This design was run with modified .lib files in place of the original ASAP7 PDK's. Gate delays, capacitances and power were changed (see the excerpt below), so these are not the results of the original ASAP7. The PDK's .lef, .gds and wire RC files are unchanged.

File: config.mk
export PLATFORM = asap7
export DESIGN_NAME = tdc_coarse_counter_flat
export DESIGN_NICKNAME = d
export VERILOG_FILES = /design/src/rtl/tdc_coarse_if.sv /design/src/rtl/tdc_coarse_counter.sv /design/src/flat_wrapper.sv
export SDC_FILE = /design/constraint.sdc
export NUM_CORES = 1
export LEC_CHECK = 0
export BUFFER_PORTS_ARGS = -buffer_cell BUFx2_ASAP7_75t_R
export CAP_MARGIN = 20
export CORE_UTILIZATION = 62
export CORNER = WC
export DETAILED_ROUTE_END_ITERATION = 16
export PLACE_DENSITY_LB_ADDON = 0.15
export SLEW_MARGIN = 10
export SYNTH_ARGS = -nofsm -noshare
export SYNTH_HDL_FRONTEND = slang
export SYNTH_SLANG_ARGS = --single-unit
export WC_NLDM_LIB_FILES = /design/modified/asap7sc7p5t_AO_RVT_SS_nldm_211120.lib /design/modified/asap7sc7p5t_INVBUF_RVT_SS_nldm_220122.lib /design/modified/asap7sc7p5t_OA_RVT_SS_nldm_211120.lib /design/modified/asap7sc7p5t_SIMPLE_RVT_SS_nldm_211120.lib /design/modified/asap7sc7p5t_SEQ_RVT_SS_nldm_220123.lib
File: constraint.sdc
# times in ps, capacitances in fF
create_clock -name clk -period 1220 [get_ports clk]
set_input_delay 61 -clock clk [delete_from_list [all_inputs] [get_ports clk]]
set_output_delay 61 -clock clk [all_outputs]
set_load 5 [all_outputs]
File: src/rtl/tdc_coarse_if.sv
// Measurement handshake bundle between the TDC coarse counter and its
// neighbours: edge pulses from the trigger filters, the result bus towards
// the readout/fine-time merge, and status flags.
// master: upstream/downstream environment. slave: the coarse counter.
interface tdc_coarse_if #(
  parameter int CNT_W = 16
);
  logic             start_pulse;
  logic             stop_pulse;
  logic             meas_ready;
  logic [CNT_W-1:0] meas_data;
  logic             meas_valid;
  logic             overflow;
  logic             timeout;
  logic             busy;
  logic             miss;

  modport master (
    output start_pulse, stop_pulse, meas_ready,
    input  meas_data, meas_valid, overflow, timeout, busy, miss
  );

  modport slave (
    input  start_pulse, stop_pulse, meas_ready,
    output meas_data, meas_valid, overflow, timeout, busy, miss
  );
endinterface

File: src/rtl/tdc_coarse_counter.sv
// Coarse-time stage of the TDC: counts clk cycles between a start and a stop
// pulse and holds the result on a valid/ready interface until accepted.
// One measurement is in flight at a time. A start arriving in the handshake
// cycle launches the next measurement immediately, so the interface keeps
// up with one measurement every two cycles.
// Optional feature: define COARSE_TIMEOUT_EN to abort a measurement after
// TIMEOUT cycles without a stop (result TIMEOUT, timeout flag set).
// All outputs come straight from flops.
module tdc_coarse_counter #(
  parameter int CNT_W   = 16,
  parameter int TIMEOUT = 1000
) (
  input  logic         clk,
  input  logic         rst,
  tdc_coarse_if.slave  bus
);

  typedef enum logic [1:0] {
    IDLE = 2'd0,
    RUN  = 2'd1,
    HOLD = 2'd2
  } state_t;

  localparam logic [CNT_W-1:0] CNT_MAX = {CNT_W{1'b1}};
  localparam logic [CNT_W-1:0] CNT_ONE = {{(CNT_W-1){1'b0}}, 1'b1};
  localparam logic [CNT_W-1:0] TO_LAST = CNT_W'(TIMEOUT - 1);
  localparam logic [CNT_W-1:0] TO_VAL  = CNT_W'(TIMEOUT);

`ifdef COARSE_TIMEOUT_EN
  localparam logic TIMEOUT_ON = 1'b1;
`else
  localparam logic TIMEOUT_ON = 1'b0;
`endif

  state_t           state_r;
  logic [CNT_W-1:0] cnt_r;
  logic [CNT_W-1:0] data_r;
  logic             valid_r;
  logic             ovf_r;
  logic             to_r;
  logic             busy_r;
  logic             miss_r;
  logic             hshk_s;

  // Saturating increment: the counter clamps at all-ones and never wraps.
  function automatic logic [CNT_W-1:0] sat_inc(input logic [CNT_W-1:0] v);
    if (v == CNT_MAX) begin
      return CNT_MAX;
    end else begin
      return v + CNT_ONE;
    end
  endfunction

  assign hshk_s = valid_r & bus.meas_ready;

  // Measurement FSM with all outputs registered alongside the state.
  always_ff @(posedge clk) begin
    if (rst) begin
      state_r <= IDLE;
      cnt_r   <= '0;
      data_r  <= '0;
      valid_r <= 1'b0;
      ovf_r   <= 1'b0;
      to_r    <= 1'b0;
      busy_r  <= 1'b0;
      miss_r  <= 1'b0;
    end else begin
      miss_r <= 1'b0;
      case (state_r)
        IDLE: begin
          // Start wins over a coincident stop; a lone stop is ignored.
          if (bus.start_pulse) begin
            cnt_r   <= '0;
            busy_r  <= 1'b1;
            state_r <= RUN;
          end else begin
            state_r <= IDLE;
          end
        end
        RUN: begin
          // A stop has priority over the timeout check in the same cycle.
          if (bus.stop_pulse) begin
            data_r  <= sat_inc(cnt_r);
            ovf_r   <= (cnt_r == CNT_MAX);
            to_r    <= 1'b0;
            valid_r <= 1'b1;
            busy_r  <= 1'b0;
            state_r <= HOLD;
          end else if (TIMEOUT_ON && (cnt_r == TO_LAST)) begin
            data_r  <= TO_VAL;
            ovf_r   <= 1'b0;
            to_r    <= 1'b1;
            valid_r <= 1'b1;
            busy_r  <= 1'b0;
            state_r <= HOLD;
          end else begin
            cnt_r   <= sat_inc(cnt_r);
          end
        end
        HOLD: begin
          // Result frozen until accepted; a start during the stall is lost.
          if (hshk_s) begin
            valid_r <= 1'b0;
            if (bus.start_pulse) begin
              cnt_r   <= '0;
              busy_r  <= 1'b1;
              state_r <= RUN;
            end else begin
              state_r <= IDLE;
            end
          end else if (bus.start_pulse) begin
            miss_r <= 1'b1;
          end else begin
            state_r <= HOLD;
          end
        end
        default: begin
          state_r <= IDLE;
          valid_r <= 1'b0;
          busy_r  <= 1'b0;
        end
      endcase
    end
  end

  assign bus.meas_data  = data_r;
  assign bus.meas_valid = valid_r;
  assign bus.overflow   = ovf_r;
  assign bus.timeout    = to_r;
  assign bus.busy       = busy_r;
  assign bus.miss       = miss_r;

endmodule

File: src/flat_wrapper.sv
// flat-port wrapper written by rule: the top's interface ports become plain ports
module tdc_coarse_counter_flat 
#(
  parameter int CNT_W   = 16,
  parameter int TIMEOUT = 1000
)
  (clk, rst, bus_start_pulse, bus_stop_pulse, bus_meas_ready, bus_meas_data, bus_meas_valid, bus_overflow, bus_timeout, bus_busy, bus_miss);
  tdc_coarse_if #(.CNT_W(CNT_W)) bus_i ();
  input  logic clk;
  input  logic rst;
  input wire logic [$bits(bus_i.start_pulse)-1:0] bus_start_pulse;
  input wire logic [$bits(bus_i.stop_pulse)-1:0] bus_stop_pulse;
  input wire logic [$bits(bus_i.meas_ready)-1:0] bus_meas_ready;
  output wire logic [$bits(bus_i.meas_data)-1:0] bus_meas_data;
  output wire logic [$bits(bus_i.meas_valid)-1:0] bus_meas_valid;
  output wire logic [$bits(bus_i.overflow)-1:0] bus_overflow;
  output wire logic [$bits(bus_i.timeout)-1:0] bus_timeout;
  output wire logic [$bits(bus_i.busy)-1:0] bus_busy;
  output wire logic [$bits(bus_i.miss)-1:0] bus_miss;
  assign bus_i.start_pulse = bus_start_pulse;
  assign bus_i.stop_pulse = bus_stop_pulse;
  assign bus_i.meas_ready = bus_meas_ready;
  assign bus_meas_data = bus_i.meas_data;
  assign bus_meas_valid = bus_i.meas_valid;
  assign bus_overflow = bus_i.overflow;
  assign bus_timeout = bus_i.timeout;
  assign bus_busy = bus_i.busy;
  assign bus_miss = bus_i.miss;
  tdc_coarse_counter #(.CNT_W(CNT_W), .TIMEOUT(TIMEOUT)) u_core (.clk(clk), .rst(rst), .bus(bus_i));
endmodule
File: asap7_excerpts/config.mk
# Excerpt of asap7/config.mk
# The design's config.mk overrides what is set with ?=.
export DONT_USE_CELLS          = *x1p*_ASAP7* *xp*_ASAP7*
export DONT_USE_CELLS          += SDF* ICG*
export IO_PLACER_H             ?= M4
export IO_PLACER_V             ?= M5
export MIN_ROUTING_LAYER       ?= M2
export MIN_CLK_ROUTING_LAYER   ?= M4
export MAX_ROUTING_LAYER       ?= M7
File: asap7_excerpts/tech.lef
# Excerpt of asap7/lef/asap7_tech_1x_201209.lef
LAYER M2
  TYPE ROUTING ;
  DIRECTION HORIZONTAL ;
  WIDTH 0.018 ;
  PITCH 0.045 0.036 ;
END M2
LAYER M3
  TYPE ROUTING ;
  DIRECTION VERTICAL ;
  PITCH 0.036 ;
  WIDTH 0.018 ;
END M3
LAYER M4
  TYPE ROUTING ;
  DIRECTION HORIZONTAL ;
  PITCH 0.048 ;
  WIDTH 0.024 ;
END M4
LAYER M5
  TYPE ROUTING ;
  DIRECTION VERTICAL ;
  PITCH 0.048 ;
  WIDTH 0.024 ;
END M5
LAYER M6
  TYPE ROUTING ;
  DIRECTION HORIZONTAL ;
  PITCH 0.064 ;
  WIDTH 0.032 ;
END M6
LAYER M7
  TYPE ROUTING ;
  DIRECTION VERTICAL ;
  PITCH 0.064 ;
  WIDTH 0.032 ;
  TYPE ROUTING ;
  DIRECTION VERTICAL ;
END M7
# Excerpt of asap7/lef/asap7sc7p5t_28_R_1x_220121a.lef
SITE asap7sc7p5t
  CLASS CORE ;
  SIZE 0.054 BY 0.270 ;
END asap7sc7p5t
File: asap7_excerpts/setRC.tcl
# Excerpt of asap7/setRC.tcl
# Resistance in kohm and capacitance in fF, per um of wire. Final timing uses extracted values instead.
set_layer_rc -layer M2 -resistance 4.62311E-02 -capacitance 1.84542E-01
set_layer_rc -layer M3 -resistance 3.63251E-02 -capacitance 1.53955E-01
set_layer_rc -layer M4 -resistance 2.03083E-02 -capacitance 1.89434E-01
set_layer_rc -layer M5 -resistance 1.93005E-02 -capacitance 1.71593E-01
set_layer_rc -layer M6 -resistance 1.18619E-02 -capacitance 1.76146E-01
set_layer_rc -layer M7 -resistance 1.25311E-02 -capacitance 1.47030E-01
set_wire_rc -signal -resistance 3.23151E-02 -capacitance 1.73323E-01
set_wire_rc -clock -resistance 5.13971E-02 -capacitance 1.44549E-01
File: asap7_excerpts/modified/cells.lib
/* modified .lib: these are not the original PDK's values */
/* An excerpt, not the whole library; the values are the modified ones that the flow read. Cells:
   for some kinds of gate, the type with the most instances after synthesis (run 1). It also covers
   part of the worst setup path after synthesis (run 1). Some of that path's arcs have their delay
   table, with only the index points near the path's slews and loads. Where several tables fit an
   arc's edges, the slowest sets its delay; tables that set no delay on this path are left out.
   Further tables are examples, with their first few index points only. Units and nominal
   conditions, the same in each file, are given once. Other cells, attributes and tables are
   omitted. */
/* /design/modified/asap7sc7p5t_AO_RVT_SS_nldm_211120.lib (modified) */
library (asap7sc7p5t_AO_RVT_SS_nldm_211120) {
  delay_model : table_lookup;
  capacitive_load_unit (1,ff);
  leakage_power_unit : "1pW";
  time_unit : "1ps";
  voltage_unit : "1V";
  input_threshold_pct_fall : 50;
  input_threshold_pct_rise : 50;
  nom_voltage : 0.63;
  output_threshold_pct_fall : 50;
  output_threshold_pct_rise : 50;
  slew_lower_threshold_pct_fall : 10;
  slew_lower_threshold_pct_rise : 10;
  slew_upper_threshold_pct_fall : 90;
  slew_upper_threshold_pct_rise : 90;
  lu_table_template (delay_template_7x7_x1) {
    variable_1 : input_net_transition;
    variable_2 : total_output_net_capacitance;
  }
  cell (AO21x1_ASAP7_75t_R) {
    area : 0.08748;
    leakage_power () {
      value : 2760.34;
    }
    pin (Y) {
      direction : output;
      function : "(A1 * A2) + (B)";
      timing () {
        related_pin : "A1";
        timing_sense : positive_unate;
        timing_type : combinational;
        cell_rise (delay_template_7x7_x1) {
          index_1 ("5, 10");
          index_2 ("0.72, 1.44");
          values ( \
            "23.5492, 28.5603", \
            "24.7543, 29.7684" \
          );
        }
      }
    }
    pin (A1) {
      direction : input;
      capacitance : 0.653423;
      rise_capacitance : 0.653423;
      fall_capacitance : 0.643966;
    }
    pin (A2) {
      direction : input;
      capacitance : 0.67088;
      rise_capacitance : 0.670578;
      fall_capacitance : 0.67088;
    }
    pin (B) {
      direction : input;
      capacitance : 0.672009;
      rise_capacitance : 0.667183;
      fall_capacitance : 0.672009;
    }
  }
}
/* /design/modified/asap7sc7p5t_INVBUF_RVT_SS_nldm_220122.lib (modified) */
library (asap7sc7p5t_INVBUF_RVT_SS_nldm_211120) {
  lu_table_template (delay_template_7x7_x1) {
    variable_1 : input_net_transition;
    variable_2 : total_output_net_capacitance;
  }
  power_lut_template (power_template_7x7_x1) {
    variable_1 : input_transition_time;
    variable_2 : total_output_net_capacitance;
  }
  cell (BUFx2_ASAP7_75t_R) {
    area : 0.0729;
    leakage_power () {
      value : 3752.94;
    }
    pin (Y) {
      direction : output;
      function : "A";
    }
    pin (A) {
      direction : input;
      capacitance : 0.592605;
      rise_capacitance : 0.592605;
      fall_capacitance : 0.592459;
    }
  }
  cell (BUFx3_ASAP7_75t_R) {
    area : 0.08748;
    pin (Y) {
      direction : output;
      function : "A";
      timing () {
        related_pin : "A";
        timing_sense : positive_unate;
        timing_type : combinational;
        cell_fall (delay_template_7x7_x1) {
          index_1 ("10, 20, 40");
          index_2 ("1.44, 2.88, 5.76, 11.52");
          values ( \
            "27.4893, 31.0112, 36.8772, 47.2692", \
            "31.2899, 34.8154, 40.6956, 51.0963", \
            "38.5208, 42.0194, 47.9218, 58.3183" \
          );
        }
      }
    }
    pin (A) {
      direction : input;
      capacitance : 0.687617;
      rise_capacitance : 0.687558;
      fall_capacitance : 0.687617;
    }
  }
  cell (INVx1_ASAP7_75t_R) {
    area : 0.04374;
    leakage_power () {
      value : 1004.16;
    }
    pin (Y) {
      direction : output;
      function : "!A";
      timing () {
        related_pin : "A";
        timing_sense : negative_unate;
        timing_type : combinational;
        cell_rise (delay_template_7x7_x1) {
          index_1 ("5, 10, 20");
          index_2 ("0.72, 1.44");
          values ( \
            "13.6124, 20.0339", \
            "16.0365, 22.5024", \
            "20.8377, 27.4395" \
          );
        }
      }
      internal_power () {
        related_pin : "A";
        rise_power (power_template_7x7_x1) {
          index_1 ("5, 10");
          index_2 ("0.72, 1.44, 2.88");
          values ( \
            "0.0536919, 0.0545208, 0.05511", \
            "0.0521571, 0.0533385, 0.0540331" \
          );
        }
      }
    }
    pin (A) {
      direction : input;
      capacitance : 0.636643;
      rise_capacitance : 0.636643;
      fall_capacitance : 0.635923;
    }
  }
}
/* /design/modified/asap7sc7p5t_OA_RVT_SS_nldm_211120.lib (modified) */
library (asap7sc7p5t_OA_RVT_SS_nldm_211120) {
  lu_table_template (delay_template_7x7_x1) {
    variable_1 : input_net_transition;
    variable_2 : total_output_net_capacitance;
  }
  cell (OA211x2_ASAP7_75t_R) {
    area : 0.11664;
    pin (Y) {
      direction : output;
      function : "(A1 * B * C) + (A2 * B * C)";
      timing () {
        related_pin : "B";
        timing_sense : positive_unate;
        timing_type : combinational;
        when : "(A1 * !A2 * C)";
        cell_rise (delay_template_7x7_x1) {
          index_1 ("5, 10, 20");
          index_2 ("1.44, 2.88");
          values ( \
            "34.9745, 40.8202", \
            "36.2331, 42.1033", \
            "38.6114, 44.4756" \
          );
        }
      }
    }
    pin (A1) {
      direction : input;
      capacitance : 0.49777;
      rise_capacitance : 0.495059;
      fall_capacitance : 0.49777;
    }
    pin (A2) {
      direction : input;
      capacitance : 0.529543;
      rise_capacitance : 0.529543;
      fall_capacitance : 0.529048;
    }
    pin (B) {
      direction : input;
      capacitance : 0.401436;
      rise_capacitance : 0.401436;
      fall_capacitance : 0.395929;
    }
    pin (C) {
      direction : input;
      capacitance : 0.412672;
      rise_capacitance : 0.412672;
      fall_capacitance : 0.405096;
    }
  }
  cell (OA21x2_ASAP7_75t_R) {
    area : 0.10206;
    leakage_power () {
      value : 3469;
    }
    pin (Y) {
      direction : output;
      function : "(A1 * B) + (A2 * B)";
    }
    pin (A1) {
      direction : input;
      capacitance : 0.564306;
      rise_capacitance : 0.559164;
      fall_capacitance : 0.564306;
    }
    pin (A2) {
      direction : input;
      capacitance : 0.597216;
      rise_capacitance : 0.597216;
      fall_capacitance : 0.59636;
    }
    pin (B) {
      direction : input;
      capacitance : 0.584769;
      rise_capacitance : 0.584769;
      fall_capacitance : 0.578102;
    }
  }
}
/* /design/modified/asap7sc7p5t_SIMPLE_RVT_SS_nldm_211120.lib (modified) */
library (asap7sc7p5t_SIMPLE_RVT_SS_nldm_211120) {
  lu_table_template (delay_template_7x7_x1) {
    variable_1 : input_net_transition;
    variable_2 : total_output_net_capacitance;
  }
  power_lut_template (power_template_7x7_x1) {
    variable_1 : input_transition_time;
    variable_2 : total_output_net_capacitance;
  }
  cell (AND2x2_ASAP7_75t_R) {
    area : 0.08748;
    leakage_power () {
      value : 2484.31;
    }
    pin (Y) {
      direction : output;
      function : "(A * B)";
      timing () {
        related_pin : "A";
        timing_sense : positive_unate;
        timing_type : combinational;
        cell_rise (delay_template_7x7_x1) {
          index_1 ("5, 10");
          index_2 ("1.44, 2.88");
          values ( \
            "29.7482, 35.713", \
            "31.2473, 37.2092" \
          );
        }
      }
    }
    pin (A) {
      direction : input;
      capacitance : 0.451971;
      rise_capacitance : 0.451971;
      fall_capacitance : 0.441526;
    }
    pin (B) {
      direction : input;
      capacitance : 0.495292;
      rise_capacitance : 0.494787;
      fall_capacitance : 0.495292;
    }
  }
  cell (NAND2x1_ASAP7_75t_R) {
    area : 0.08748;
    leakage_power () {
      value : 2202.98;
    }
    pin (Y) {
      direction : output;
      function : "(!A) + (!B)";
      timing () {
        related_pin : "A";
        timing_sense : negative_unate;
        timing_type : combinational;
        cell_rise (delay_template_7x7_x1) {
          index_1 ("5, 10, 20");
          index_2 ("0.72, 1.44");
          values ( \
            "11.775, 15.5087", \
            "13.0684, 16.8342", \
            "15.8513, 19.5942" \
          );
        }
      }
    }
    pin (A) {
      direction : input;
      capacitance : 1.29486;
      rise_capacitance : 1.29486;
      fall_capacitance : 1.24939;
    }
    pin (B) {
      direction : input;
      capacitance : 1.29422;
      rise_capacitance : 1.29409;
      fall_capacitance : 1.29422;
    }
  }
  cell (NOR2x1_ASAP7_75t_R) {
    area : 0.08748;
    leakage_power () {
      value : 2312.83;
    }
    pin (Y) {
      direction : output;
      function : "(!A * !B)";
      timing () {
        related_pin : "B";
        timing_sense : negative_unate;
        timing_type : combinational;
        cell_rise (delay_template_7x7_x1) {
          index_1 ("10, 20");
          index_2 ("5.76, 11.52");
          values ( \
            "54.2066, 97.5958", \
            "57.8121, 100.878" \
          );
        }
      }
    }
    pin (A) {
      direction : input;
      capacitance : 1.40091;
      rise_capacitance : 1.36051;
      fall_capacitance : 1.40091;
    }
    pin (B) {
      direction : input;
      capacitance : 1.42392;
      rise_capacitance : 1.42392;
      fall_capacitance : 1.42136;
    }
  }
  cell (OR3x1_ASAP7_75t_R) {
    area : 0.08748;
    leakage_power () {
      value : 1778.58;
    }
    pin (Y) {
      direction : output;
      function : "(A) + (B) + (C)";
      timing () {
        related_pin : "B";
        timing_sense : positive_unate;
        timing_type : combinational;
        cell_fall (delay_template_7x7_x1) {
          index_1 ("10, 20, 40, 80");
          index_2 ("0.72, 1.44");
          values ( \
            "56.5729, 63.7416", \
            "59.3052, 66.4812", \
            "64.9633, 72.1583", \
            "74.7117, 82.1958" \
          );
        }
      }
      internal_power () {
        related_pin : "C";
        rise_power (power_template_7x7_x1) {
          index_1 ("5, 10");
          index_2 ("0.72, 1.44, 2.88");
          values ( \
            "0.0417364, 0.0432334, 0.0444142", \
            "0.0409022, 0.0423997, 0.0436599" \
          );
        }
      }
    }
    pin (A) {
      direction : input;
      capacitance : 0.576638;
      rise_capacitance : 0.576638;
      fall_capacitance : 0.575861;
    }
    pin (B) {
      direction : input;
      capacitance : 0.536448;
      rise_capacitance : 0.529524;
      fall_capacitance : 0.536448;
    }
    pin (C) {
      direction : input;
      capacitance : 0.536995;
      rise_capacitance : 0.527614;
      fall_capacitance : 0.536995;
    }
  }
  cell (TIELOx1_ASAP7_75t_R) {
    area : 0.04374;
    leakage_power () {
      value : 2.25234;
    }
    pin (L) {
      direction : output;
      function : "0";
    }
  }
  cell (XNOR2x2_ASAP7_75t_R) {
    area : 0.16038;
    leakage_power () {
      value : 4067.15;
    }
    pin (Y) {
      direction : output;
      function : "(A * B) + (!A * !B)";
      timing () {
        related_pin : "A";
        timing_sense : positive_unate;
        timing_type : combinational;
        when : "B";
        cell_rise (delay_template_7x7_x1) {
          index_1 ("5, 10");
          index_2 ("1.44, 2.88, 5.76");
          values ( \
            "31.2591, 37.028, 46.9956", \
            "32.5564, 38.3273, 48.2959" \
          );
        }
      }
    }
    pin (A) {
      direction : input;
      capacitance : 1.11872;
      rise_capacitance : 1.11771;
      fall_capacitance : 1.11872;
    }
    pin (B) {
      direction : input;
      capacitance : 1.0649;
      rise_capacitance : 1.0649;
      fall_capacitance : 0.959324;
    }
  }
}
/* /design/modified/asap7sc7p5t_SEQ_RVT_SS_nldm_220123.lib (modified) */
library (asap7sc7p5t_SEQ_RVT_SS_nldm_220123) {
  lu_table_template (delay_template_7x7) {
    variable_1 : input_net_transition;
    variable_2 : total_output_net_capacitance;
  }
  power_lut_template (passive_power_template_7x1) {
    variable_1 : input_transition_time;
  }
  cell (DFFHQNx1_ASAP7_75t_R) {
    area : 0.2916;
    leakage_power () {
      value : 3588.99;
    }
    pin (QN) {
      direction : output;
      function : "IQN";
      timing () {
        related_pin : "CLK";
        timing_sense : non_unate;
        timing_type : rising_edge;
        cell_fall (delay_template_7x7) {
          index_1 ("5, 10");
          index_2 ("1.44, 2.88, 5.76");
          values ( \
            "87.2942, 102.072, 123.587", \
            "89.3379, 104.131, 125.651" \
          );
        }
      }
    }
    pin (CLK) {
      direction : input;
      capacitance : 0.491302;
      rise_capacitance : 0.491224;
      fall_capacitance : 0.491302;
      internal_power () {
        when : "(!D * !QN)";
        fall_power (passive_power_template_7x1) {
          index_1 ("5, 10, 20");
          values ( \
            "0.279807, 0.278503, 0.275963" \
          );
        }
      }
    }
    pin (D) {
      direction : input;
      capacitance : 0.577199;
      rise_capacitance : 0.577199;
      fall_capacitance : 0.570523;
    }
    ff (IQN,IQNN) {
      clocked_on : "CLK";
      next_state : "!D";
    }
  }
}
Results with the modified .lib:
==> Use of the excerpt's cells after synthesis (run 1) <==
{ "synth_cells_by_type": {"columns": ["lib_cell", "n", "area_um2"], "rows": [
  ["DFFHQNx1", 38, 11.081],
  ["INVx1", 37, 1.618],
  ["OR3x1", 16, 1.400],
  ["AO21x1", 14, 1.225],
  ["BUFx2", 11, 0.802],
  ["OA21x2", 10, 1.021],
  ["AND2x2", 9, 0.787],
  ["XNOR2x2", 6, 0.962],
  ["OA211x2", 6, 0.700],
  ["NAND2x1", 6, 0.525],
  ["NOR2x1", 5, 0.437],
  ["BUFx3", 2, 0.175],
  ["TIELOx1", 1, 0.044],
  ["types not in the excerpt (15)", 58, 7.246],
  ["all cells", 219, 28.023]
]} }

==> Cell delays on the worst setup path before layout (run 1) <==
Ideal clock, no wire load.
{ "synth_launch": {"path_type": "reg2reg", "launch_clock_arrival_ps": 0.0} }
{ "synth_path_arcs": {"columns": ["lib_cell", "arc", "edges", "in_slew_ps", "fanout", "output_load_fF", "arc_delay_ps"], "rows": [
  ["DFFHQNx1", "CLK -> QN", "rise -> fall", 0.0, 6, 4.50, 112.1],
  ["OR5x1", "E -> Y", "fall -> fall", 79.1, 1, 0.69, 106.0],
  ["BUFx3", "A -> Y", "fall -> fall", 34.2, 7, 5.12, 44.5],
  ["OR3x1", "B -> Y", "fall -> fall", 25.7, 1, 1.31, 66.8],
  ["BUFx6f", "A -> Y", "fall -> fall", 32.4, 7, 6.68, 38.9],
  ["NOR2x1", "B -> Y", "fall -> rise", 19.6, 9, 7.02, 67.1],
  ["OR3x1", "A -> Y", "rise -> rise", 126.4, 1, 0.40, 52.6],
  ["OA211x2", "B -> Y", "rise -> rise", 19.1, 1, 0.58, 34.9]
]} }
{ "synth_capture": {"t_arrival_ps": 522.8, "required_time_ps": 1186.8, "path_slack_ps": 663.9} }

Results with the modified .lib:
==> results of run 1 <==
-- stage by stage --
| step | hold WS [ps] | worst slack (ps) | area (um2) | instances | power [mW] |
|---|---|---|---|---|---|
| final | 23.60 | 564.4 | 31.08 | 288 | 0.04357 |
| after detailed placement | 91.13 | 579.8 | 30.20 | 279 | 0.03012 |
| after CTS | 22.48 | 569.0 | 31.08 | 288 | 0.04377 |
| after floorplan | 63.34 | 663.9 | 28.02 | 219 | 0.02850 |
| after global routing | 17.80 | 547.4 | 31.08 | 288 | 0.04514 |
| after global placement | 91.61 | 590.5 | 30.20 | 279 | 0.02997 |
-- worst max-delay path by stage --
stage,start,endpoint,depth (start not counted),slack (ps)
after floorplan,u_core.cnt_r[0],u_core.bus.meas_data[1],7,664
after detailed placement,u_core.cnt_r[0],u_core.bus.meas_data[7],5,580
after global routing,u_core.cnt_r[0],u_core.bus.meas_data[7],5,547
after global placement,u_core.cnt_r[0],u_core.bus.meas_data[3],5,591
after CTS,u_core.cnt_r[0],u_core.bus.meas_data[7],5,569
final,u_core.cnt_r[0],u_core.bus.meas_data[1],5,564
-- logic make-up after synthesis --
logic type	Yosys count	share of synthesized area
compound gates	65	0.2789
xor+xnor	8	0.04579
buf+inv	52	0.09990
flops	38	0.3954
other cells	1	0.001561
simple gates	55	0.1785
-- sequential cells by signal, indices dropped and copies added, names as in the netlist --
register	cells
u_core.state_r	2
u_core.bus.meas_data	16
u_core.bus.miss	1
u_core.bus.meas_valid	1
u_core.bus.overflow	1
u_core.cnt_r	16
u_core.bus.busy	1
-- where the power goes --
part	internal [mW]	leakage (nW)	switching (mW)
clock network	0.00428	26.3	0.00986
logic	0.00235	434	0.00658
registers	0.0190	112	0.000897
total	0.0257	572	0.0173
-- repair_timing --
item                      4_1_cts  5_1_grt
gates resized for setup         0        0
hold endpoints to repair        1        0
hold buffers                    1        0
-- placed cells by master, fill, tap and decap left out, types with 2 or more instances in the layout --
cell,synthesis,final
DFFHQNx1,38,38
INVx1,37,37
BUFx2,11,33
OR3x1,16,16
AO21x1,14,14
OA21x2,10,10
AND2x2,9,9
AO32x1,8,8
AND3x1,7,7
NAND2x1,6,6
OAI21x1,6,6
XNOR2x2,6,6
OA211x2,6,6
NOR2x1,5,5
OR2x2,5,5
OAI22x1,5,5
AOI21x1,5,5
AOI211x1,5,5
OR4x1,4,4
AO221x1,3,3
AOI221x1,3,3
OR5x1,2,2
XOR2x2,2,2
-- critical path, delay by kind of cell (launching register included) --
kind / cells / cell delay [ps]
AND/OR/NAND/NOR: 4 / 453
flip-flops: 1 / 138
AO/OA/AOI/OAI: 1 / 36
-- cell type report --
cell class	instances	area, um2
fillers	222	12.31
repair buffers	27	1.968
inverters	38	1.677
flip-flops and latches	38	11.08
tie cells	1	0.04374
multi-input cells	128	14.10
well taps	48	1.400
clock buffers	8	0.8165
-- layer usage --
layer  track usage  vias up
M7               0        -
M6               0        0
M5         0.02806        0
M4         0.02788       21
M3          0.1866      107
M2          0.1656     1082
M1               -      789
==> results, run 1 <==
- The maximum net fanout on the critical path is 9.
- The DRC marker count from the first detailed-route iteration is 68.
- The portion of the clock cycle consumed by the worst path in the final layout is 0.5374.
- At the worst endpoint, the required time is 1281 ps.
- For the pin with the worst max-slew slack, the measured transition is 235.8 ps.
- The highest-delay cell along the critical path is OR5x1.
- The x dimension of the die is 8.722 um.
- The number of nets at the end of the flow is 244.
- The initial utilization of the core area, before any placement, comes to 0.6458.
- The global-route wire length before repair is 832 um.
- The M2 layer wirelength in the final routing is 175 um.
- The flow ran to the end, and the final reports show no timing, DRC or antenna violations.
- No sink is reached through more buffers than the 2 on the longest clock path.
- Counting every sink on the clock net gives 38.
- The number of remaining DRC errors is 0.
- IR analysis of the VDD net gives a maximum drop of 0.4114 mV.
- The remaining number of nets flagged by the antenna check after routing is 0.
- The area share of the largest cell type after synthesis is 0.3954.
- The average instance in the mapped netlist occupies 0.1280 um2.
- The clock tree from TritonCTS is built.
- The worst hold path was traced through 3 stages.
- Across the run, the number of max-cap violations was 0.
- The all-layer global routing usage is 0.08469.
- The classification of the worst-slack hold path is in2reg.
- The endpoint of the lowest-slack register-to-register path is u_core.bus.meas_data[1].
- 26 I/O pins were placed.
- The max-slew violation count is 0.
- Counting I/O delays and the setup requirement, the final critical path takes 655.6 ps.
- In this run the critical register-to-register path is launched from u_core.cnt_r[0].
- After technology mapping, the gate count stands at 219.
- The worst hold path begins at bus_start_pulse.
- The number of nets in the synthesized netlist is 224.
- The clock latency of the later-clocked register in the worst-skew pair is 87 ps.
- The via count of the first global-routing pass came to 1873.
- The vertical die dimension is 8.722 um.
- Detailed routing placed a total of 264 um of wire on M3.
- The number of rows created at floorplan is 24.
- The number of buffer cells added on primary ports is 24.
- The total iterations of the first detailed-routing run is 3.
- The worst slew slack as a fraction of its limit is 0.2630.
- The synthesized cell area is 28.02 um2.
- The register clock-pin slew on the reported worst setup and hold paths is 60 ps.
- The data arrival time of the critical path is 717 ps.
- The total clock buffers created by CTS is 5.
- Setup repair after global routing left no endpoint under its margin.
- After legalization and detailed placement, the total HPWL measured 367.7 um.
- The most used flip-flop cell after synthesis is DFFHQNx1.
- The flop and latch count out of synthesis is 38.
- By area the synthesized netlist is led by DFFHQNx1 (40%), INVx1 (5.8%), OR3x1 (5.0%).
- The post-CTS setup buffer count is 0.
- The count of final hold-check violations is 0.
- For this run, the share of the core covered by cells in the final layout is 0.7164.
- The count of H-tree levels built during CTS is 2.
- The proportion of register bits with asynchronous set or reset after synthesis is 0.
- The analysis attributes to cell leakage a power of 572.3 nW.
- The core box area is 43.39 um2.
- By instance count, the leading cell after synthesis is DFFHQNx1.
- STA classifies the critical path endpoint as a flop.
- The uppermost layer routed is M5.
- In this run the register-to-register setup slack is 564 ps.
- The largest net degree at the start of global routing is 18.
- For this block, the via count after detailed routing is 1999.
- The critical path goes through OR5x1, OR3x1, NOR2x1, OR3x1, OA211x2.
- The fraction of final layout cells with drive strength greater than 1 is 0.3083.
- The number of cells on the worst reg-to-reg path is 5.
- Global routing finished with a remaining overflow of 0.
- The worst setup path is launched from a flop.
- Summed over all layers, the routed wires come to 494 um.
- The setup TNS after final layout is 0 ps.
- The average vias per placed instance is 6.941.
- 0 antenna diodes ended up in the layout.
- The commonest cells after synthesis are DFFHQNx1 (38), INVx1 (37), OR3x1 (16), AO21x1 (14), BUFx2 (11).
- The synthesized design spends more area on one cell type than any other, namely DFFHQNx1.
- The count of different cell masters after synthesis is 28.
- The die outline area is 76.07 um2.
- At the end of routability-driven placement, the weighted congestion stood at 0.4907.
- For this run, the register share of the synthesized area comes to 0.3954.
- By instance count, the cell type seen most on the critical path is OR3x1.
- For this run, the slowest stage of the critical path takes 156 ps.
- The warning count from the yosys run is 1.
- The clock arrives with 9.451 ps of skew.
- The routed wire length per instance is 1.715 um.
- Dividing total power by cell area gives a power density of 1402 nW/um2.
- The tree is rooted in a BUFx2.
- The highest achievable clock rate is 1.525 GHz.
- The worst hold path terminates at u_core.bus.miss.
- The critical path start-end classification is reg2reg.
- The setup-violating endpoint count in the final report is 0.
- Relative to the synthesized area, the layout overhead comes to 10.93%.
- Summed over all nets, wire length on M4 after detailed routing comes to 37 um.
No activity file was read; power rests on OpenSTA's default activity.
==> run 2: changes to the inputs <==
ABC_AREA = 1   (was default)
CORE_UTILIZATION = 53   (was 62)
clock period = 563 ps   (was 1220 ps; I/O delays follow)
Results with the modified .lib:
==> run 2 against run 1 <==
  * Critical path depth is 2 higher
  * Via count is 7.8% higher
  * Sequential power up 110%
  * Register-to-register slack got worse by 480 ps
  * Final cell count increased by 23%
  * Combinational power is 130% higher
  * Utilization decreased by 12 points
  * Worst hold slack got worse by 14 ps
  * Highest routed layer unchanged
  * Global-route usage decreased by 1.1 points
  * Critical path type unchanged
  * Clock power up 120%
  * Count of clock-buffer cells in the layout down 1
==> results, run 2 <==
- Result of the run: complete, no violations (unchanged).
- The part of the Yosys area used for sequential elements came to 0.3329 (was 0.3954).
- The half-perimeter wire length after placement is 433.7 um (was 367.7 um).
- The largest net degree at the start of global routing is 19 (was 18).
- The worst-case clock skew was 11.28 ps (was 9.451 ps).
- The sequential standard cell area is 11.08 um2 (unchanged).
- The vertical die dimension is 9.924 um (was 8.722 um).
- RSZ-0062 raised after global routing: false (unchanged).
- The die outline area is 98.49 um2 (was 76.07 um2).
- The average vias per placed instance is 6.088 (was 6.941).
- The area share of the largest cell type after synthesis is 0.3329 (was 0.3954).
- The critical path start-end classification is reg2reg (unchanged).
- The all-layer global routing usage is 0.07403 (was 0.08469).
- The part of the total power dissipated in the clock network came to 0.332 (was 0.325).
- The clock latency of the later-clocked register in the worst-skew pair came to 88 ps (was 87 ps).
- The worst slew slack as a fraction of its limit is 0.3653 (was 0.2630).
- The remaining number of nets flagged by the antenna check after routing is 0 (unchanged).
- The synthesized cell area is 33.29 um2 (was 28.02 um2).
- The dominant register cell in the synthesized netlist is DFFHQNx1 (unchanged).
- The total power per unit cell area is 2588 nW/um2 (was 1402 nW/um2).
- The synthesis-to-layout area growth is 10.60% (was 10.93%).
- The max-slew violation count came to 0 (unchanged).
- The DRC marker count from the first detailed-route iteration came to 49 (was 68).
- The setup-violating endpoint count in the final report came to 0 (unchanged).
- The register clock-pin slew on the reported worst setup and hold paths came to 65 ps (was 60 ps).
- The residual overflow from global routing is 0 (unchanged).
- The critical path capture point type is a flop (unchanged).
- The global-route wire length before repair is 938 um (was 832 um).
- Most frequent cells after synthesis: INVx1 (45), DFFHQNx1 (38), OA21x2 (33), NAND2x1 (30), AOI21x1 (23) (was DFFHQNx1 (38), INVx1 (37), OR3x1 (16), AO21x1 (14), BUFx2 (11)).
- The total inserted antenna cells came to 0 (unchanged).
- The number of nets in the synthesized netlist was 275 (was 224).
- The cell with the most instances after synthesis was INVx1 (was DFFHQNx1).
- The standby leakage power is 711.0 nW (was 572.3 nW).
- The setup TNS after final layout was 0 ps (unchanged).
- The data arrival time of the critical path is 555 ps (was 717 ps).
- Most frequent cells in the layout: INVx1 (45), DFFHQNx1 (38), BUFx2 (36) (was DFFHQNx1 (38), INVx1 (37), BUFx2 (33)).
- The number of nets at the end of the flow is 301 (was 244).
- The x dimension of the die is 9.924 um (was 8.722 um).
- The via count of the first global-routing pass is 2033 (was 1873).
- The sort of element at the start of the critical path is a flop (unchanged).
- The critical path data required time was 644 ps (was 1281 ps).
- The commonest non-fill, non-tap cell in the layout is INVx1 (was DFFHQNx1).
- The core box area came to 61.73 um2 (was 43.39 um2).
- The count of pins on the block boundary is 26 (unchanged).
- The switching fraction of total power is 0.4185 (was 0.3978).
- The internal power of the cells is 54.69 uW (was 25.66 uW).
- The final design utilization is 0.5964 (was 0.7164).
- The post-CTS setup buffer count is 0 (unchanged).
- Area contributors post-synth: DFFHQNx1 (33%), NAND3x1 (11%), OA21x2 (10%) (was DFFHQNx1 (40%), INVx1 (5.8%), OR3x1 (5.0%)).
- The combinational share of power is 0.221 (was 0.215).
- The count of final hold-check violations is 0 (unchanged).
- The worst-margin pin slew came to 203.1 ps (was 235.8 ps).
- The shortest clock period the worst path allows after layout is 474.1 ps (was 655.6 ps).
- The highest achievable clock rate was 2.109 GHz (was 1.525 GHz).
- The number of fillers in the final layout is 342 (was 222).
- The total clock buffers created by CTS is 5 (unchanged).
- The number of remaining DRC errors is 0 (unchanged).
- The buffer depth of the longest clock path was 2 (unchanged).
- The initial cell density of the core was 0.5392 (was 0.6458).
- The total iterations of the first detailed-routing run was 4 (was 3).
- The number of rows created at floorplan came to 29 (was 24).
- The clock tree from TritonCTS is built (unchanged).
- The portion of the clock cycle consumed by the worst path in the final layout is 0.8422 (was 0.5374).
- The synthesized area per cell is 0.1233 um2 (was 0.1280 um2).
- The maximum net fanout on the critical path is 15 (was 9).
- The count of different cell masters after synthesis is 26 (was 28).
- The maximum vdd drop is 0.6524 mV (was 0.4114 mV).
- The TritonCTS sink count is 38 (unchanged).
- The count of H-tree levels built during CTS is 2 (unchanged).
- The proportion of register bits with asynchronous set or reset after synthesis is 0 (unchanged).
- The fraction of final layout cells with drive strength greater than 1 is 0.3446 (was 0.3083).
- The final weighted congestion in routability-driven placement came to 0.5564 (was 0.4907).
- The classification of the worst-slack hold path is in2reg (unchanged).
- The routed wire length per instance is 1.593 um (was 1.715 um).
- The synthesized instance count is 270 (was 219).
- The area of the multi-input gates came to 18.59 um2 (was 14.10 um2).
- The number of maximum-capacitance violations came to 0 (unchanged).
- The power spent charging and discharging nets is 39.88 uW (was 17.33 uW).
- The master cell of the clock root buffer is BUFx2 (unchanged).
- The total number of vias was 2155 (was 1999).
- The warning count from the yosys run is 1 (unchanged).
- The aggregate routed wire length was 564 um (was 494 um).
- The top cell type by total area after synthesis is DFFHQNx1 (unchanged).
- The flop and latch count out of synthesis was 38 (unchanged).
- The number of buffer cells added on primary ports is 24 (unchanged).
- The proportion of power drawn by flip-flops and latches is 0.447 (was 0.460).
run 2: cell count changes in the layout (fill, tap and decap cells not counted), moves of 6 or more:
cell,delta
NAND2x1,+24
OA21x2,+23
NAND3x1,+22
AOI21x1,+18
OR3x1,-16
AO21x1,-11
NOR2x1,+9
INVx1,+8
AO32x1,-7
OAI21x1,+7
XNOR2x2,-6
run 2: repair_timing:
item                                   CTS  global route
gates resized for setup                  0             0
hold buffers                             2             0
setup endpoints to repair                0             0
endpoints found under the hold margin    2             0
run 2: worst paths after layout:
path                        from                   to  slack (ps)  depth (start not counted)
max              u_core.cnt_r[6]      u_core.cnt_r[3]          89                          7
min               bus_meas_ready      u_core.bus.miss          10                          5
max reg2reg      u_core.cnt_r[6]      u_core.cnt_r[3]          89                          7
min reg2reg  u_core.bus.overflow  u_core.bus.overflow         108                          2
run 2: cell families after synthesis:
| kind of cell | synth area share |
|---|---|
| other cells | 0.001314 |
| buf+inv | 0.1073 |
| flops | 0.3329 |
| simple gates | 0.3114 |
| xor+xnor | 0.004818 |
| compound gates | 0.2422 |
run 2: cell type report:
| cell class | count | area share |
|---|---|---|
| Multi-Input combinational cell | 168 | 0.5050 |
| Sequential cell | 38 | 0.3010 |
| Inverter | 51 | 0.06455 |
| Timing Repair Buffer | 31 | 0.06139 |
| Tap cell | 58 | 0.04594 |
| Clock buffer | 7 | 0.02099 |
| Tie cell | 1 | 0.001188 |
run 2: per-layer routing:
layer  wire length [um]  track usage  up-vias  share of wire
M7                    0            0        -              0
M6                    0            0        0              0
M5                   15      0.02114        0          0.027
M4                   43      0.02151       16          0.076
M3                  261       0.1413       78           0.46
M2                  244       0.1765     1162           0.43
M1                    -            -      899              -
run 2: per-stage QoR:
stage | power, mW | area (um2) | setup WS, ps | hold slack, ps | instances
2_1_floorplan | 0.06229 | 33.29 | 136.3 | 31.57 | 270
3_3_place_gp | 0.06534 | 35.90 | 102.4 | 67.10 | 345
3_5_place_dp | 0.06537 | 35.90 | 95.94 | 66.98 | 345
4_1_cts | 0.09563 | 36.81 | 90.14 | 7.871 | 354
5_1_grt | 0.09857 | 36.81 | 70.42 | 7.746 | 354
6_report | 0.09528 | 36.81 | 88.86 | 9.522 | 354
run 2: critical path, stage by stage, from the launching register on:
cell and delay, ps:
DFFHQNx1 154, NOR2x2 58, NAND2x1 38, NOR2x2 48, NAND3x2 76, OAI21x1 45
NAND2x1 25, AOI21x1 18
run 2: power groups by stage:
stage          logic (mW)  registers (mW)  clock network (mW)
2_1_floorplan      0.0181          0.0442                   0
3_3_place_gp       0.0211          0.0442                   0
3_5_place_dp       0.0211          0.0443                   0
4_1_cts            0.0213          0.0426              0.0318
5_1_grt            0.0222          0.0428              0.0337
6_report           0.0211          0.0426              0.0316
==> run 3: changes to the inputs <==
clock period = 385 ps   (was 563 ps; I/O delays follow)
Results with the modified .lib:
==> run 3 against run 2 <==
  * The run now ends with negative setup slack unresolved
  * Combinational power is 57% higher
  * Clock skew down 2.8 ps
  * Critical path depth up 2
  * Global-route usage is 0.75 points higher
  * Sequential share of layout area down 3.0 points
  * Count of clock-buffer cells in the layout is the same
==> results, run 3 (synthesis results as in run 2) <==
- Result of the run: finished with violations (was complete, no violations).
- The checks that failed: negative setup slack.
- The all-layer global routing usage is 0.08151 (was 0.07403).
- The total power per unit cell area was 3448 nW/um2 (was 2588 nW/um2).
- The remaining number of nets flagged by the antenna check after routing is 0 (unchanged).
- The power spent charging and discharging nets is 59.48 uW (was 39.88 uW).
- The critical path data required time is 446 ps (was 644 ps).
- The TritonCTS sink count is 38 (unchanged).
- The number of remaining DRC errors is 0 (unchanged).
- The buffer depth of the longest clock path was 2 (unchanged).
- The sort of element at the start of the critical path is a flop (unchanged).
- The register clock-pin slew on the reported worst setup and hold paths is 62 ps (was 65 ps).
- The total iterations of the first detailed-routing run is 2 (was 4).
- The maximum net fanout on the critical path is 4 (was 15).
- The master cell of the clock root buffer was BUFx2 (unchanged).
- The core box area is 61.73 um2 (unchanged).
- The data arrival time of the critical path is 472 ps (was 555 ps).
- The aggregate routed wire length came to 624 um (was 564 um).
- The number of fillers in the final layout is 344 (was 342).
- The commonest non-fill, non-tap cell in the layout is BUFx2 (was INVx1).
- The DRC marker count from the first detailed-route iteration was 28 (was 49).
- The number of cells in the design after placement is 384 (was 345).
- The worst slew slack as a fraction of its limit is 0.3530 (was 0.3653).
- The shortest clock period the worst path allows after layout is 411.0 ps (was 474.1 ps).
- The M2 layer wirelength in the final routing came to 261 um (was 244 um).
- The portion of the clock cycle consumed by the worst path in the final layout came to 1.068 (was 0.8422).
- The number of maximum-capacitance violations is 0 (unchanged).
- The total number of vias is 2402 (was 2155).
- The worst-case clock skew is 8.448 ps (was 11.28 ps).
- The number of rows created at floorplan is 29 (unchanged).
- The final worst setup slack was -25.99 ps (was 88.86 ps).
- The clock tree from TritonCTS is built (unchanged).
- The count of H-tree levels built during CTS is 2 (unchanged).
- The via count of the first global-routing pass is 2213 (was 2033).
- The die outline area was 98.49 um2 (unchanged).
- The number of buffer cells added on primary ports is 24 (unchanged).
- The initial cell density of the core is 0.5392 (unchanged).
- The proportion of power drawn by flip-flops and latches is 0.439 (was 0.447).
- The average vias per placed instance is 6.020 (was 6.088).
- The area of all placed cells without fillers is 41.00 um2 (was 36.81 um2).
- The clock latency of the later-clocked register in the worst-skew pair is 87 ps (was 88 ps).
- The count of final hold-check violations was 0 (unchanged).
- The count of pins on the block boundary is 26 (unchanged).
- The largest net degree at the start of global routing was 22 (was 19).
- The highest achievable clock rate is 2.433 GHz (was 2.109 GHz).
- The final weighted congestion in routability-driven placement was 0.5362 (was 0.5564).
- The max-slew violation count is 0 (unchanged).
- The critical path start-end classification was reg2reg (unchanged).
- The half-perimeter wire length after placement is 476.8 um (was 433.7 um).
- The sum of M3 wire segment lengths after detailed routing was 300 um (was 261 um).
- The placed instance area is 39.34 um2 (was 35.90 um2).
- The internal power of the cells is 80.96 uW (was 54.69 uW).
- The fraction of final layout cells with drive strength greater than 1 is 0.4545 (was 0.3446).
- The maximum vdd drop is 1.144 mV (was 0.6524 mV).
- The routed wire length per instance came to 1.564 um (was 1.593 um).
- The combinational share of power was 0.235 (was 0.221).
- The vertical die dimension is 9.924 um (unchanged).
- The number of standard cells in the layout, taps in and fillers out came to 399 (was 354).
- The global-route wire length before repair is 1.027 mm (was 938 um).
- The setup-violating endpoint count in the final report was 33 (was 0).
- The final design utilization was 0.6641 (was 0.5964).
- The number of nets at the end of the flow was 346 (was 301).
- The residual overflow from global routing is 0 (unchanged).
- RSZ-0062 raised after global routing: true (was false).
- The switching fraction of total power is 0.4207 (was 0.4185).
- The worst-margin pin slew is 207.0 ps (was 203.1 ps).
- Most frequent cells in the layout: BUFx2 (70), INVx1 (41), DFFHQNx1 (37) (was INVx1 (45), DFFHQNx1 (38), BUFx2 (36)).
- The total clock buffers created by CTS is 5 (unchanged).
- The critical path capture point type is a flop (unchanged).
- The part of the total power dissipated in the clock network came to 0.326 (was 0.332).
- The worst hold slack after final layout is 24.42 ps (was 9.522 ps).
- The synthesis-to-layout area growth is 23.17% (was 10.60%).
- The x dimension of the die was 9.924 um (unchanged).
- The classification of the worst-slack hold path is in2reg (unchanged).
- The total inserted antenna cells was 0 (unchanged).
- The total M4 wirelength after detailed routing is 49 um (was 43 um).
- The standby leakage power is 937.0 nW (was 711.0 nW).
## run 3: changes by cell type in the layout (fill, tap and decap cells not counted), moves of 2 or more
cell and delta:
INVx3 -2, BUFx6f +5, BUFx2 +34, NAND2x1 -3, INVx2 +3, BUFx3 +6, INVx1 -4, NAND2x2 +3
## run 3: layout make-up
cell class	count	area (um2)	share of cell area
Inverter	51	2.537	0.06188
Multi-Input combinational cell	168	18.87	0.4602
Clock buffer	7	0.7727	0.01885
Sequential cell	38	11.10	0.2706
Tap cell	58	1.691	0.04125
Timing Repair Buffer	76	5.992	0.1462
Tie cell	1	0.04374	0.001067
## run 3: power by group through the flow
stage / sequential (mW) / combinational, mW / clock, mW
6_report: 0.0621 / 0.0332 / 0.0461
3_3_place_gp: 0.0645 / 0.0327 / 0
4_1_cts: 0.0621 / 0.0335 / 0.0470
5_1_grt: 0.0623 / 0.0348 / 0.0496
3_5_place_dp: 0.0645 / 0.0329 / 0
2_1_floorplan: 0.0646 / 0.0275 / 0
## run 3: path summary, 6_finish.rpt
check                           start                  end  slack (ps)  cells past startpoint
setup / recovery      u_core.cnt_r[0]     u_core.cnt_r[14]         -26                      9
hold / removal         bus_meas_ready      u_core.bus.miss          24                      6
setup reg to reg      u_core.cnt_r[0]     u_core.cnt_r[14]         -26                      9
hold reg to reg   u_core.bus.overflow  u_core.bus.overflow         108                      2
## run 3: metrics by stage
step	worst slack, ps	power, mW	TNS (ps)
after detailed placement	-14.74	0.09739	-165.2
after CTS	-26.08	0.1426	-578.2
after floorplan	-36.83	0.09211	-919.3
final	-25.99	0.1414	-591.8
after global routing	-40.71	0.1468	-1002
after global placement	-15.26	0.09723	-95.97
## run 3: layer usage
layer,share of wire,global-route usage,vias to the layer above
M7,0,0,-
M6,0,0,0
M5,0.021,0.02157,0
M4,0.079,0.02068,18
M3,0.48,0.1622,97
M2,0.42,0.1907,1298
M1,-,-,989
## run 3: timing repair
action,4_1_cts,5_1_grt
hold endpoints to repair,6,1
pin swaps,4,5
gates resized for setup,9,0
endpoints found under the setup margin,32,33
hold buffers,4,1
setup buffers,3,0
## run 3: critical path: stages, from the launching register on
cell	delay (ps)
DFFHQNx1	136
NOR2x2	45
BUFx3	53
NAND3x1	19
INVx2	20
BUFx3	32
AOI21x1	18
OAI21x1	26
NAND2x1	17
AOI21x1	17
